**src/rtl/audio_pkg.sv**
```systemverilog
// Shared constants and helpers for the codec audio serial port.
package audio_pkg;

    localparam logic FMT_LJ  = 1'b0;
    localparam logic FMT_I2S = 1'b1;

    // Slot-relative bit position of the sample MSB.
    // Left-justified starts at bit 0. I2S is delayed by one bit clock.
    function automatic int msb_offset(input logic fmt);
        return (fmt == FMT_I2S) ? 1 : 0;
    endfunction

endpackage

```
**src/rtl/sync_fifo.sv**
```systemverilog
// Synchronous first-word-fall-through FIFO.
// The head word is driven combinationally from registered storage.
// It reads as zero while the FIFO is empty.
// Empty and full follow the registered occupancy, so they change one cycle after a push or pop.
module sync_fifo #(
    parameter int WIDTH = 32,
    parameter int AW    = 4
) (
    input  logic             clk,
    input  logic             reset,
    input  logic             push,
    input  logic [WIDTH-1:0] push_data,
    input  logic             pop,
    output logic [WIDTH-1:0] pop_data,
    output logic             empty,
    output logic             full
);

    localparam int            DEPTH    = 1 << AW;
    localparam logic [AW:0]   FULL_CNT = (AW+1)'(DEPTH);

    logic [WIDTH-1:0] mem [DEPTH];
    logic [AW-1:0]    wr_ptr;
    logic [AW-1:0]    rd_ptr;
    logic [AW:0]      count;
    logic             do_push;
    logic             do_pop;

    assign empty    = (count == '0);
    assign full     = (count == FULL_CNT);
    assign do_pop   = pop && !empty;
    // A pop in the same cycle frees a slot, so a full FIFO still accepts the push.
    assign do_push  = push && (!full || do_pop);
    assign pop_data = empty ? '0 : mem[rd_ptr];

    // Pointer and occupancy bookkeeping.
    always_ff @(posedge clk) begin
        if (!reset) begin
            wr_ptr <= '0;
            rd_ptr <= '0;
            count  <= '0;
        end else begin
            if (do_push) wr_ptr <= wr_ptr + 1'b1;
            if (do_pop)  rd_ptr <= rd_ptr + 1'b1;
            case ({do_push, do_pop})
                2'b10:   count <= count + 1'b1;
                2'b01:   count <= count - 1'b1;
                default: count <= count;
            endcase
        end
    end

    // Storage write. Contents are not reset because the pointers define validity.
    always_ff @(posedge clk) begin
        if (do_push) mem[wr_ptr] <= push_data;
    end

endmodule

```
**src/rtl/audio_serial_port.sv**
```systemverilog
// Codec audio serial port.
// Generates m_clk, b_clk and the L/R clock.
// Serialises {left,right} DAC words from a write FIFO.
// Deserialises ADC words into a read FIFO.
// Optional macro AUDIO_LOOPBACK_EN adds ADC-to-DAC loopback.
// With it, the captured word replaces the DAC FIFO pop at each frame boundary.
module audio_serial_port
    import audio_pkg::*;
#(
    parameter int SAMPLE_W = 16,
    parameter int SLOT_W   = 32,
    parameter int MCLK_DIV = 2,
    parameter int BCLK_DIV = 4,
    parameter int FIFO_AW  = 4
) (
    input  logic                  clk,
    input  logic                  reset,
    input  logic                  en,
    input  logic                  fmt,
    input  logic                  loopback,
    input  logic                  clr_flags,
    input  logic                  adcdat,
    output logic                  m_clk,
    output logic                  b_clk,
    output logic                  dac_lr_clk,
    output logic                  adc_lr_clk,
    output logic                  dacdat,
    input  logic [2*SAMPLE_W-1:0] dac_fifo_in,
    input  logic                  wr_dac_fifo,
    output logic                  dac_fifo_full,
    output logic [2*SAMPLE_W-1:0] adc_fifo_out,
    input  logic                  rd_adc_fifo,
    output logic                  adc_fifo_empty,
    output logic                  adc_fifo_full,
    output logic                  dac_underrun,
    output logic                  adc_overrun
);

    localparam int WORD_W  = 2*SAMPLE_W;
    localparam int FRAME_W = 2*SLOT_W;
    localparam int BIT_W   = $clog2(FRAME_W);
    localparam int IDX_W   = $clog2(WORD_W);
    localparam int MDIV_W  = (MCLK_DIV > 1) ? $clog2(MCLK_DIV) : 1;
    localparam int BDIV_W  = $clog2(BCLK_DIV);

    localparam logic [MDIV_W-1:0] MCLK_LAST = MDIV_W'(MCLK_DIV-1);
    localparam logic [BDIV_W-1:0] BCLK_LAST = BDIV_W'(BCLK_DIV-1);
    localparam logic [BIT_W-1:0]  BIT_LAST  = BIT_W'(FRAME_W-1);

    logic [MDIV_W-1:0] mclk_cnt;
    logic              m_clk_r;
    logic [BDIV_W-1:0] bdiv_cnt;
    logic              b_clk_r;
    logic [BIT_W-1:0]  bit_cnt;
    logic [BIT_W-1:0]  bit_nxt;
    logic              lr_r;
    logic              fmt_q;
    logic              fmt_nxt;
    logic              bdiv_wrap;
    logic              bclk_fall;
    logic              bclk_rise;
    logic              frame_tick;
    logic [WORD_W-1:0] tx_word;
    logic [WORD_W-1:0] tx_load;
    logic [WORD_W-1:0] cap_word;
    logic [WORD_W-1:0] dac_head;
    logic              dac_empty;
    logic              dac_pop;
    logic              dacdat_r;
    logic              underrun_set;
    logic              overrun_set;
    logic              dac_underrun_r;
    logic              adc_overrun_r;

    // Bit position inside the current channel slot.
    function automatic int slot_rel(input logic [BIT_W-1:0] pos);
        int p;
        p = int'(pos);
        return (p >= SLOT_W) ? p - SLOT_W : p;
    endfunction

    // True when this frame bit carries a sample bit, given the format.
    // Positions past the slot end are truncated.
    function automatic logic slot_hit(input logic [BIT_W-1:0] pos, input logic f);
        int k;
        k = slot_rel(pos) - msb_offset(f);
        return (k >= 0) && (k < SAMPLE_W);
    endfunction

    // Word bit index for a frame bit. Left is the upper half, right the lower half, MSB first.
    function automatic logic [IDX_W-1:0] slot_idx(input logic [BIT_W-1:0] pos, input logic f);
        int k;
        k = slot_rel(pos) - msb_offset(f);
        return (int'(pos) >= SLOT_W) ? IDX_W'(SAMPLE_W-1-k) : IDX_W'(WORD_W-1-k);
    endfunction

    // Serial bit to transmit at a frame position. Unused slot bits carry zero.
    function automatic logic slot_bit(input logic [WORD_W-1:0] word,
                                      input logic [BIT_W-1:0]  pos,
                                      input logic              f);
        return slot_hit(pos, f) ? word[slot_idx(pos, f)] : 1'b0;
    endfunction

    // L/R level for a frame position. In I2S mode it leads the slot by one bit clock.
    function automatic logic lr_of(input logic [BIT_W-1:0] pos, input logic f);
        int p;
        p = int'(pos);
        if (f == FMT_I2S) return (p >= SLOT_W-1) && (p < FRAME_W-1);
        return p >= SLOT_W;
    endfunction

    assign bdiv_wrap  = en && (bdiv_cnt == BCLK_LAST);
    assign bclk_fall  = bdiv_wrap && b_clk_r;
    assign bclk_rise  = bdiv_wrap && !b_clk_r;
    assign frame_tick = bclk_fall && (bit_cnt == BIT_LAST);
    assign bit_nxt    = (bit_cnt == BIT_LAST) ? '0 : bit_cnt + 1'b1;
    // Format is latched at the frame boundary, so the new frame sees the new value immediately.
    assign fmt_nxt    = frame_tick ? fmt : fmt_q;

    // Free-running master clock divider; keeps running while the port is disabled.
    always_ff @(posedge clk) begin
        if (!reset) begin
            mclk_cnt <= '0;
            m_clk_r  <= 1'b0;
        end else if (mclk_cnt == MCLK_LAST) begin
            mclk_cnt <= '0;
            m_clk_r  <= ~m_clk_r;
        end else begin
            mclk_cnt <= mclk_cnt + 1'b1;
        end
    end

    // Bit-clock divider, frame bit counter and L/R framing; all cleared while disabled.
    always_ff @(posedge clk) begin
        if (!reset || !en) begin
            bdiv_cnt <= '0;
            b_clk_r  <= 1'b0;
            bit_cnt  <= '0;
            lr_r     <= 1'b0;
        end else begin
            bdiv_cnt <= bdiv_wrap ? '0 : bdiv_cnt + 1'b1;
            if (bdiv_wrap) b_clk_r <= ~b_clk_r;
            if (bclk_fall) begin
                bit_cnt <= bit_nxt;
                lr_r    <= lr_of(bit_nxt, fmt_nxt);
            end
        end
    end

    // Frame format register, updated only at frame boundaries.
    always_ff @(posedge clk) begin
        if (!reset)          fmt_q <= FMT_LJ;
        else if (frame_tick) fmt_q <= fmt;
    end

    // Transmit-word source for the next frame.
    // An empty DAC FIFO reads as zero, which is the underrun fill value.
    always_comb begin
        tx_load      = dac_head;
        dac_pop      = frame_tick;
        underrun_set = frame_tick && dac_empty;
`ifdef AUDIO_LOOPBACK_EN
        if (loopback) begin
            tx_load      = cap_word;
            dac_pop      = 1'b0;
            underrun_set = 1'b0;
        end
`endif
    end

`ifndef AUDIO_LOOPBACK_EN
    logic unused_loopback;
    assign unused_loopback = loopback;
`endif

    // Transmit word and serial DAC output, both advanced on b_clk falling edges.
    always_ff @(posedge clk) begin
        if (!reset) begin
            tx_word  <= '0;
            dacdat_r <= 1'b0;
        end else if (!en) begin
            dacdat_r <= 1'b0;
        end else if (frame_tick) begin
            tx_word  <= tx_load;
            dacdat_r <= slot_bit(tx_load, '0, fmt);
        end else if (bclk_fall) begin
            dacdat_r <= slot_bit(tx_word, bit_nxt, fmt_q);
        end
    end

    // ADC capture on b_clk rising edges. The word is pushed and cleared at each frame boundary.
    always_ff @(posedge clk) begin
        if (!reset || !en) begin
            cap_word <= '0;
        end else if (frame_tick) begin
            cap_word <= '0;
        end else if (bclk_rise && slot_hit(bit_cnt, fmt_q)) begin
            cap_word[slot_idx(bit_cnt, fmt_q)] <= adcdat;
        end
    end

    // A user pop in the same cycle makes room, so only a push into a full FIFO with no pop is dropped.
    assign overrun_set = frame_tick && adc_fifo_full && !rd_adc_fifo;

    // Sticky error flags. Setting wins over a simultaneous clear.
    always_ff @(posedge clk) begin
        if (!reset) begin
            dac_underrun_r <= 1'b0;
            adc_overrun_r  <= 1'b0;
        end else begin
            dac_underrun_r <= underrun_set || (dac_underrun_r && !clr_flags);
            adc_overrun_r  <= overrun_set  || (adc_overrun_r  && !clr_flags);
        end
    end

    sync_fifo #(.WIDTH(WORD_W), .AW(FIFO_AW)) u_dac_fifo (
        .clk       (clk),
        .reset     (reset),
        .push      (wr_dac_fifo),
        .push_data (dac_fifo_in),
        .pop       (dac_pop),
        .pop_data  (dac_head),
        .empty     (dac_empty),
        .full      (dac_fifo_full)
    );

    sync_fifo #(.WIDTH(WORD_W), .AW(FIFO_AW)) u_adc_fifo (
        .clk       (clk),
        .reset     (reset),
        .push      (frame_tick),
        .push_data (cap_word),
        .pop       (rd_adc_fifo),
        .pop_data  (adc_fifo_out),
        .empty     (adc_fifo_empty),
        .full      (adc_fifo_full)
    );

    assign m_clk        = m_clk_r;
    assign b_clk        = b_clk_r;
    assign dac_lr_clk   = lr_r;
    assign adc_lr_clk   = lr_r;
    assign dacdat       = dacdat_r;
    assign dac_underrun = dac_underrun_r;
    assign adc_overrun  = adc_overrun_r;

endmodule

```
**config.mk**
```make
export PLATFORM = ihp-sg13g2
export DESIGN_NAME = audio_serial_port
export DESIGN_NICKNAME = d
export VERILOG_FILES = /design/src/rtl/audio_pkg.sv /design/src/rtl/sync_fifo.sv /design/src/rtl/audio_serial_port.sv
export SDC_FILE = /design/constraint.sdc
export NUM_CORES = 1
export LEC_CHECK = 0
export ABC_AREA = 1
export BUFFER_PORTS_ARGS = -buffer_cell sg13g2_buf_2
export CORE_MARGIN = 20
export CORE_UTILIZATION = 43
export DETAILED_ROUTE_END_ITERATION = 6
export GPL_ROUTABILITY_DRIVEN = 1
export PLACE_DENSITY_LB_ADDON = 0.2
export SLEW_MARGIN = 10
export SYNTH_ARGS = -nofsm -noshare
export SYNTH_HDL_FRONTEND = slang
export SYNTH_HIERARCHICAL = 1
export SYNTH_SLANG_ARGS = --single-unit
```
**constraint.sdc**
```tcl
create_clock -name clk -period 1.7 [get_ports clk]
set_input_delay 0.085 -clock clk [delete_from_list [all_inputs] [get_ports clk]]
set_output_delay 0.085 -clock clk [all_outputs]
set_load 0.05 [all_outputs]
```
==> results.tsv, run 1 <==
stage	metric	value	unit
outcome	status	finished with violations	
outcome	failing checks	fanout limit, setup timing	
logic_synthesis	FF+latch count, synth	1138	
logic_synthesis	XOR/XNOR Fraction of Synth Area	0.00243	
placement	port bufs	81	
die	Die H	526	microns
critical_path	CP Data Required Time	1.62	ns
timing	transition time of the tightest slew-check pin	0.303	ns
clock_tree	CTS root buf	buf_16	
logic_synthesis	syn_area_per_cell	16.2	sq um
clock_tree	TritonCTS buffer count	192	
global_routing	vias in the first global route	47671	
timing	max-fanout violation count	1	
pwr	cell leakage power	7.18	uW
global_routing	antenna violations before repair	0	
detailed_routing	drt total wl	224000	microns
timing	Max Clock Freq	538	MHz
finish	Nets	8414	
die	IO Pins	83	
detailed_routing	vias	47851	
finish	Area Overhead vs Synth	32.6	%
logic_synthesis	sequential area share after synthesis	0.549	
detailed_routing	Metal3 wire len	96400	microns
detailed_routing	DRC	0	
placement	Routability Congestion	0.481	
finish	fin util	0.578	
timing	Setup Total Neg Slack	-5.55	ns
timing	Final Max Slew Viols	0	
logic_synthesis	synthesized netlist cell count	6281	
finish	most frequent cells in the layout	1576 x o21ai_1, 1138 x tiehi, 1134 x dfrbpq_1	
hold_path	hold crit path type	input pin to register	
detailed_routing	DR vias/cell	5.70	
finish	# diodes	0	
timing	Max transition margin	0.879	
logic_synthesis	Simple-Gate Fraction of Synth Area	0.124	
logic_synthesis	Syn. warnings	5	
run	max-cap viol count	0	
detailed_routing	highest metal used	Metal5	
clock_tree	Clk pin slew, worst setup/hold paths	0.02	ns
global_routing	GRT Util Overall	0.101	
placement	hpwl dp	166000	microns
clock_tree	CTS Sinks	1138	
critical_path	worst path arrival time	1.77	ns
timing	Setup Skew	0.0151	ns
global_routing	first-pass GRT wire length	337000	microns
die	Tapcells	0	
logic_synthesis	post-synthesis cell area	102000	sq um
critical_path	crit path capture type	output port	
finish	share of cells above drive strength 1	0.158	
detailed_routing	WL Metal2	121000	microns
die	Core Region	233000	sq um
timing	Final min period	1.86	ns
critical_path	startpoint types	register	
pwr	Pwr Density	542	nW/um^2
global_routing	largest net degree at the start of global routing	17	
die	row count	127	
logic_synthesis	Synth cell types	34	
clock_tree	insertion delay to the later sink of the worst-skew pair	0.43	ns
critical_path	critical path class	register to output port	
timing	Final Hold Viols	0	
timing	unrepaired setup endpoints after global routing	yes	
detailed_routing	ANT nets after route	0	
detailed_routing	detailed-router iteration count before antenna repair	5	
clock_tree	htree depth	5	
clock_tree	CTS tree	built	
detailed_routing	drt initial violations	2405	
timing	fin crit share	1.09	
logic_synthesis	combinational family with the most area after synthesis	compound AO/OA/AOI/OAI gates	
logic_synthesis	Compound-Gate Fraction of Synth Area	0.227	
finish	commonest non-fill, non-tap cell in the layout	o21ai_1	
timing	Final setup viols	193	
pwr	VDD IR-drop max	18.0	mV
clock_tree	clock buffer depth	4	
timing	fin worst setup slack	-0.159	ns
die	Die Wd	526	microns
detailed_routing	average wire per standard cell	26.7	microns
global_routing	grt ovf	0	
detailed_routing	Metal4 Routed Length	6500	microns
logic_synthesis	mux contribution to synthesized area	0	
die	Die Area	277000	sq um
die	initial core utilization	0.435	
critical_path	crit-path max FO	8	
pwr	Power Total	73000	uW
[logic make-up (layout without fill, tap and decap cells)]
group,count (synthesis),after routing
other cells,3,1138
compound gates,2458,2458
simple gates,1573,1573
buf+inv,1092,2064
xor+xnor,17,17
flops,1138,1138
[worst paths after layout]
path / startpoint / end / slack (ns) / cells after the start
worst max-delay path: register / adc_fifo_out[10] / -0.16 / 11
worst min-delay path: wr_dac_fifo / u_dac_fifo/wr_ptr[0] / 0.19 / 5
worst max register to register: bit_cnt[1] / u_adc_fifo/mem[15][10] / -0.07 / 19
worst min register to register: mclk_cnt / mclk_cnt / 0.27 / 1
[sequential cells by signal, summed over array words and instances (netlist names), named ones only]
name,flops
fmt_q,1
u_dac_fifo/wr_ptr,4
dacdat,1
adc_overrun,1
b_clk,1
m_clk,1
adc_lr_clk,1
u_dac_fifo/count,5
bit_cnt,6
cap_word,32
mclk_cnt,1
tx_word,32
u_dac_fifo/rd_ptr,4
u_adc_fifo/wr_ptr,4
u_adc_fifo/mem,512
u_dac_fifo/mem,512
u_adc_fifo/count,5
u_adc_fifo/rd_ptr,4
bdiv_cnt,2
dac_underrun,1
[synth_stat cells (all sizes together)]
| cell type | n | area share |
|---|---|---|
| a21oi | 678 | 0.061 |
| a221oi | 18 | 0.0026 |
| or3 | 1 | 0.00013 |
| nand4 | 4 | 0.00043 |
| and2 | 39 | 0.0035 |
| nor2b | 14 | 0.0014 |
| nor3 | 35 | 0.0044 |
| a22oi | 2 | 0.00021 |
| nand2b | 2 | 0.00018 |
| a21o | 184 | 0.023 |
| o21ai | 1576 | 0.14 |
| nand3b | 1 | 0.00013 |
| dfrbpq | 1138 | 0.55 |
| nor2 | 68 | 0.0053 |
| tiehi | 3 | 0.00021 |
| nand2 | 1176 | 0.087 |
| inv | 530 | 0.029 |
| and3 | 2 | 0.00025 |
| nand3 | 231 | 0.021 |
| xnor2 | 14 | 0.0020 |
| xor2 | 3 | 0.00043 |
| buf | 562 | 0.068 |
[layout make-up]
| cell class | count | area (sq um) |
|---|---|---|
| Fill cell | 12148 | 98500 |
| Sequential cell | 1138 | 55800 |
| Multi-Input combinational cell | 4048 | 36400 |
| Timing Repair Buffer | 1325 | 21800 |
| Clock buffer | 208 | 9430 |
| Tie cell | 1138 | 8260 |
| Inverter | 530 | 2970 |
| Clock inverter | 1 | 5.44 |
[per-stage QoR]
stage / instance area (sq um) / setup WS (ns) / hold WS [ns] / cells
after global routing: 135000 / -0.390 / 0.0801 / 8388
after floorplan: 110000 / 0.00707 / 0.184 / 7416
after detailed placement: 117000 / -0.318 / 0.259 / 8029
after CTS: 130000 / -0.267 / 0.0726 / 8326
final: 135000 / -0.159 / 0.191 / 8388
after global placement: 117000 / -0.170 / 0.257 / 8027
[what timing repair did]
item                                   4_1_cts  5_1_grt
setup endpoints to repair                  527     1097
cloned                                       0        0
endpoints found under the hold margin      244        0
hold buffers                                39        0
pin swaps                                  131      118
gates resized for setup                    400      362
setup buffers                               55       67
[power breakdown]
group	switching, uW	internal (uW)
Combinational	4730	3840
Clock	8630	17800
Sequential	418	37500
Total	13800	59200
[critical path, cell delays in order (launching register included)]
cell and delay, ns:
dfrbpq_2 0.23, inv_4 0.05, buf_4 0.10, buf_16 0.08, buf_16 0.08, buf_8 0.07, a21oi_1 0.03, o21ai_1 0.05
nand3_1 0.09, and2_1 0.10, a221oi_1 0.25, buf_4 0.21
[metal layers]
metal   global-route usage  vias to the layer above
Metal3               0.161                      919
Metal4             0.00122                        4
Metal2               0.251                    21955
Metal1                   -                    24973
Metal5                   0                        -
(Power assumes the default switching activity.)
==> run 2, diff against run 1 <==
- PLACE_DENSITY_LB_ADDON: 0.2 -> default
- SYNTH_HIERARCHICAL: 1 -> default
==> results.tsv, run 2 <==
stage	metric	value	unit
outcome	status	finished with violations	
outcome	failing checks	fanout limit, setup timing	
die	Tapcells	0	
die	Core Region	229000	sq um
clock_tree	clock buffer depth	4	
finish	Area Overhead vs Synth	32.6	%
finish	layout filler cell count	11864	
critical_path	crit-path max FO	6	
global_routing	largest net degree at the start of global routing	17	
clock_tree	CTS root buf	buf_16	
global_routing	first-pass GRT wire length	325000	microns
timing	Final min period	1.84	ns
logic_synthesis	most common cell in the synthesized netlist	o21ai_1	
die	initial core utilization	0.436	
logic_synthesis	Post-synth top flop	dfrbpq_1	
clock_tree	insertion delay to the later sink of the worst-skew pair	0.44	ns
timing	max-fanout violation count	1	
finish	commonest non-fill, non-tap cell in the layout	o21ai_1	
global_routing	GRT Util Overall	0.0993	
critical_path	cells on worst reg2reg path	15	
hold_path	Hold Path Cell Cnt	4	
timing	Max transition margin	0.876	
logic_synthesis	top cells by area, synth	dfrbpq_1 56%, o21ai_1 14%, nand2_1 8.1%	
logic_synthesis	post-synthesis cell area	99900	sq um
die	Die Wd	522	microns
critical_path	crit path capture type	output port	
pwr	Pwr Density	545	nW/um^2
finish	most frequent cells in the layout	1558 x o21ai_1, 1138 x tiehi, 1133 x dfrbpq_1	
logic_synthesis	top-area cell type share of the netlist area	0.558	
detailed_routing	Metal3 wire len	91400	microns
finish	Nets	8407	
logic_synthesis	Syn. warnings	1	
logic_synthesis	FF+latch count, synth	1138	
die	IO Pins	83	
clock_tree	CTS tree	built	
critical_path	CP Data Required Time	1.62	ns
detailed_routing	vias	48240	
timing	Setup Skew	0.0239	ns
placement	Routability Congestion	0.467	
finish	# diodes	0	
detailed_routing	average wire per standard cell	26.1	microns
hold_path	hold crit path type	input pin to register	
clock_tree	TritonCTS buffer count	192	
detailed_routing	DRC	0	
finish	share of cells above drive strength 1	0.136	
clock_tree	CTS Sinks	1138	
detailed_routing	detailed-router iteration count before antenna repair	7	
critical_path	worst path arrival time	1.75	ns
logic_synthesis	synthesized netlist cell count	6314	
detailed_routing	drt total wl	219000	microns
finish	Top Registers	u_adc_fifo.mem (512), u_dac_fifo.mem (512)	
logic_synthesis	sequential area share after synthesis	0.558	
timing	unrepaired setup endpoints after global routing	yes	
timing	Final Max Slew Viols	0	
timing	Final setup viols	67	
pwr	cell leakage power	7.04	uW
placement	pre-CTS setup slack	-0.0446	ns
timing	Setup Total Neg Slack	-3.36	ns
logic_synthesis	post-synth top area cell	dfrbpq_1	
critical_path	critical path class	register to output port	
timing	fin crit share	1.08	
die	row count	126	
detailed_routing	Metal4 Routed Length	8400	microns
clock_tree	htree depth	5	
timing	transition time of the tightest slew-check pin	0.311	ns
detailed_routing	ANT nets after route	0	
die	Die H	522	microns
placement	port bufs	81	
global_routing	vias in the first global route	46400	
logic_synthesis	syn_area_per_cell	15.8	sq um
detailed_routing	WL Metal2	119000	microns
detailed_routing	drt initial violations	2566	
timing	Max Clock Freq	544	MHz
timing	fin worst setup slack	-0.137	ns
critical_path	startpoint types	register	
pwr	VDD IR-drop max	12.7	mV
clock_tree	Clk pin slew, worst setup/hold paths	0.03	ns
placement	hpwl dp	160000	microns
die	Die Area	272000	sq um
detailed_routing	DR vias/cell	5.76	
logic_synthesis	Synth cell types	33	
logic_synthesis	Post-synth top cells	1558 x o21ai_1, 1138 x dfrbpq_1, 1116 x nand2_1, 564 x a21oi_1, 516 x inv_1	
global_routing	antenna violations before repair	0	
run	max-cap viol count	0	
timing	Final Hold Viols	0	
global_routing	grt ovf	0	
-- run 2: cell types whose count changed in the layout (fill, tap and decap cells not counted), moves of 62 or more --
cell      previous run  this run
nand2b_1             2        99
nand3_1            231       393
nand2_2            176        94
a21o_1             184       116
buf_1              455       517
a21oi_1            633       526
-- run 2: layout make-up --
type	instances	area (sq um)	share of cell area
Sequential cell	1138	55800	0.421
Multi-Input combinational cell	4068	36000	0.272
Timing Repair Buffer	1302	20200	0.152
Clock buffer	207	9390	0.0709
Tie cell	1138	8260	0.0623
Inverter	526	2910	0.0220
Clock inverter	2	18.1	0.000137
-- run 2: repair_timing --
action / CTS / global route
endpoints found under the setup margin: 106 / 870
setup buffers: 15 / 101
pin swaps: 72 / 113
endpoints found under the hold margin: 181 / 0
gates resized for setup: 229 / 467
hold buffers: 35 / 0
-- run 2: worst paths after layout --
kind,start,to,slack (ns)
worst max register to register,bit_cnt[3],u_adc_fifo.mem[10][1],-0.09
worst min register to register,bdiv_cnt[0],bdiv_cnt[0],0.27
worst max-delay path,register,adc_fifo_out[2],-0.14
worst min-delay path,dac_fifo_in[16],u_dac_fifo.mem[11][16],0.09
-- run 2: worst max-delay path: stages, from the launching register on --
cell      delay, ns
dfrbpq_2       0.20
buf_8          0.09
buf_16         0.08
buf_8          0.07
buf_16         0.07
buf_16         0.07
buf_1          0.07
a21oi_1        0.06
o21ai_1        0.05
a21o_1         0.13
nand3_1        0.11
a21oi_2        0.13
buf_8          0.11
buf_16         0.07
-- run 2: power breakdown --
part | internal, uW | switching [uW] | total [uW]
Combinational | 3410 | 4420 | 7830
Clock | 17700 | 8570 | 26300
Sequential | 37700 | 406 | 38200
Total | 58900 | 13400 | 72300
-- run 2: kinds of logic after synthesis --
group / share of synthesized area
other: 0.0000726
xor gates and xnor gates: 0.00203
buffers and inverters: 0.0870
and+or+nand+nor: 0.143
AOI/OAI and AO/OA: 0.210
DFF: 0.558
-- run 2: stage by stage --
step | util | instances | hold slack (ns) | total power, uW | area [sq um]
floorplan | - | 7451 | 0.202 | 42200 | 108000
global placement | 0.505 | 8028 | 0.257 | 44600 | 116000
detailed placement | 0.505 | 8028 | 0.265 | 44700 | 116000
CTS | 0.556 | 8287 | 0.0131 | 71900 | 127000
global route | 0.578 | 8381 | 0.0218 | 74200 | 133000
finish | 0.578 | 8381 | 0.0917 | 72300 | 133000
-- run 2: per-layer routing --
layer | global-route usage | vias up | part of all wire
Metal1 | - | 24977 | -
Metal2 | 0.250 | 22048 | 0.54
Metal3 | 0.154 | 1211 | 0.42
Metal4 | 0.00238 | 4 | 0.038
Metal5 | 0 | - | 0.000050
==> run 3, diff against run 2 <==
- SKIP_CTS_REPAIR_TIMING: default -> 1
- clock period: 1.7 -> 1.55 ns (I/O delays scaled with it)
==> results.tsv, run 3 (synthesized netlist as in run 2, its figures left out) <==
stage	metric	value	unit
outcome	status	finished with violations	
pwr	Power Total	79700	uW
finish	Top Registers	u_adc_fifo.mem (512), u_dac_fifo.mem (512)	
detailed_routing	DRC	0	
placement	pre-CTS setup slack	-0.220	ns
placement	dpl cell area	117000	sq um
outcome	failing checks	fanout limit, setup timing	
die	Die H	522	microns
detailed_routing	detailed-router iteration count before antenna repair	6	
placement	dpl cells	8080	
timing	Final Max Slew Viols	0	
global_routing	first-pass GRT wire length	330000	microns
global_routing	antenna violations before repair	1	
timing	Max Clock Freq	552	MHz
clock_tree	CTS root buf	buf_16	
timing	transition time of the tightest slew-check pin	0.339	ns
die	Tapcells	0	
clock_tree	Clk pin slew, worst setup/hold paths	0.02	ns
critical_path	R2R setup slack	-0.18	ns
critical_path	crit-path max FO	8	
detailed_routing	DR vias/cell	5.80	
timing	Final Hold Viols	0	
detailed_routing	Metal4 Routed Length	9440	microns
die	row count	126	
die	IO Pins	83	
detailed_routing	WL Metal2	120000	microns
pwr	switching part of the total	0.185	
detailed_routing	vias	48916	
detailed_routing	drt total wl	222000	microns
finish	share of cells above drive strength 1	0.139	
placement	hpwl dp	164000	microns
timing	Final min period	1.81	ns
detailed_routing	highest metal used	Metal5	
critical_path	reg2reg end	u_adc_fifo.mem[0][9]	
hold_path	Min-Delay Startpoint	dac_fifo_in[2]	
timing	Max transition margin	0.865	
pwr	Clk pwr share	0.363	
run	max-cap viol count	0	
detailed_routing	ANT nets after route	0	
pwr	Int Power	64900	uW
pwr	sequential power share	0.525	
critical_path	RR Startpoint	bit_cnt[3]	
clock_tree	clock buffer depth	4	
pwr	VDD IR-drop max	15.6	mV
clock_tree	CTS tree	built	
clock_tree	insertion delay to the later sink of the worst-skew pair	0.44	ns
finish	Nets	8454	
global_routing	GRT Util Overall	0.101	
finish	# diodes	0	
pwr	Pwr Density	598	nW/um^2
global_routing	grt ovf	0	
pwr	Sw Pwr	14800	uW
die	Core Region	229000	sq um
hold_path	Hold Path Cell Cnt	3	
clock_tree	CTS Sinks	1138	
timing	Setup Skew	0.0185	ns
die	Die Wd	522	microns
finish	layout filler cell count	11782	
finish	cell area after layout	133000	sq um
pwr	cell leakage power	7.03	uW
die	Die Area	272000	sq um
finish	non-filler instance count after layout	8427	
global_routing	largest net degree at the start of global routing	17	
critical_path	startpoint types	register	
timing	fin worst setup slack	-0.260	ns
timing	fin crit share	1.17	
hold_path	hold crit path type	input pin to register	
detailed_routing	drt initial violations	2879	
detailed_routing	average wire per standard cell	26.3	microns
finish	Area Overhead vs Synth	33.3	%
timing	max-fanout violation count	1	
pwr	combinational fraction of design power	0.112	
placement	port bufs	81	
timing	unrepaired setup endpoints after global routing	yes	
hold_path	Hold EP	u_dac_fifo.mem[9][2]	
finish	most frequent cells in the layout	1558 x o21ai_1, 1138 x tiehi, 1131 x dfrbpq_1	
timing	Final setup viols	964	
global_routing	vias in the first global route	46951	
critical_path	crit path capture type	output port	
clock_tree	TritonCTS buffer count	192	
critical_path	CP Data Required Time	1.47	ns
critical_path	critical path class	register to output port	
finish	commonest non-fill, non-tap cell in the layout	o21ai_1	
timing	hold_ws	0.0663	ns
detailed_routing	Metal3 wire len	92600	microns
critical_path	worst path arrival time	1.73	ns
placement	Routability Congestion	0.464	
clock_tree	htree depth	5	
critical_path	cells on worst reg2reg path	14	
die	initial core utilization	0.436	
## run 3: area by class of cell
class / count / area (sq um) / area share
clock buffer: 208 / 9430 / 0.0708
inverter: 526 / 2940 / 0.0221
multi-input combinational: 4068 / 35900 / 0.270
sequential: 1138 / 55800 / 0.419
tie: 1138 / 8260 / 0.0620
timing repair buffer: 1349 / 20900 / 0.157
## run 3: routing by layer
metal   track usage  vias to the layer above
Metal1            -                    25073
Metal2        0.255                    22431
Metal3        0.156                     1400
Metal4      0.00126                       12
Metal5            0                        -
## run 3: metrics by stage
step / setup TNS, ns / utilization
final: -82.10 / 0.581
after global routing: -233.21 / 0.581
after CTS: -94.43 / 0.551
after detailed placement: -78.17 / 0.509
after global placement: -30.62 / 0.509
after floorplan: 0 / -
## run 3: worst max-delay path by stage
stage	to	cells past startpoint
2_1_floorplan	u_dac_fifo.mem[15][10]	16
3_3_place_gp	u_dac_fifo.mem[6][10]	10
3_5_place_dp	dacdat	11
4_1_cts	adc_fifo_out[22]	10
5_1_grt	adc_fifo_out[27]	11
6_report	adc_fifo_out[0]	11
## run 3: worst max-delay path: stages (launching register included)
cell and delay (ns):
dfrbpq_2 0.21, inv_4 0.06, buf_8 0.10, buf_8 0.09
buf_8 0.08, a21oi_1 0.03, o21ai_1 0.07, nand3_1 0.11
and2_1 0.10, a221oi_1 0.21, buf_2 0.15, buf_8 0.09
## run 3: power by group through the flow
stage	sequential [uW]	combinational (uW)	clock [uW]
2_1_floorplan	42000	4340	0
3_3_place_gp	42100	7010	0
3_5_place_dp	42100	7120	0
4_1_cts	41800	7170	29000
5_1_grt	41900	9730	30100
6_report	41800	8950	28900
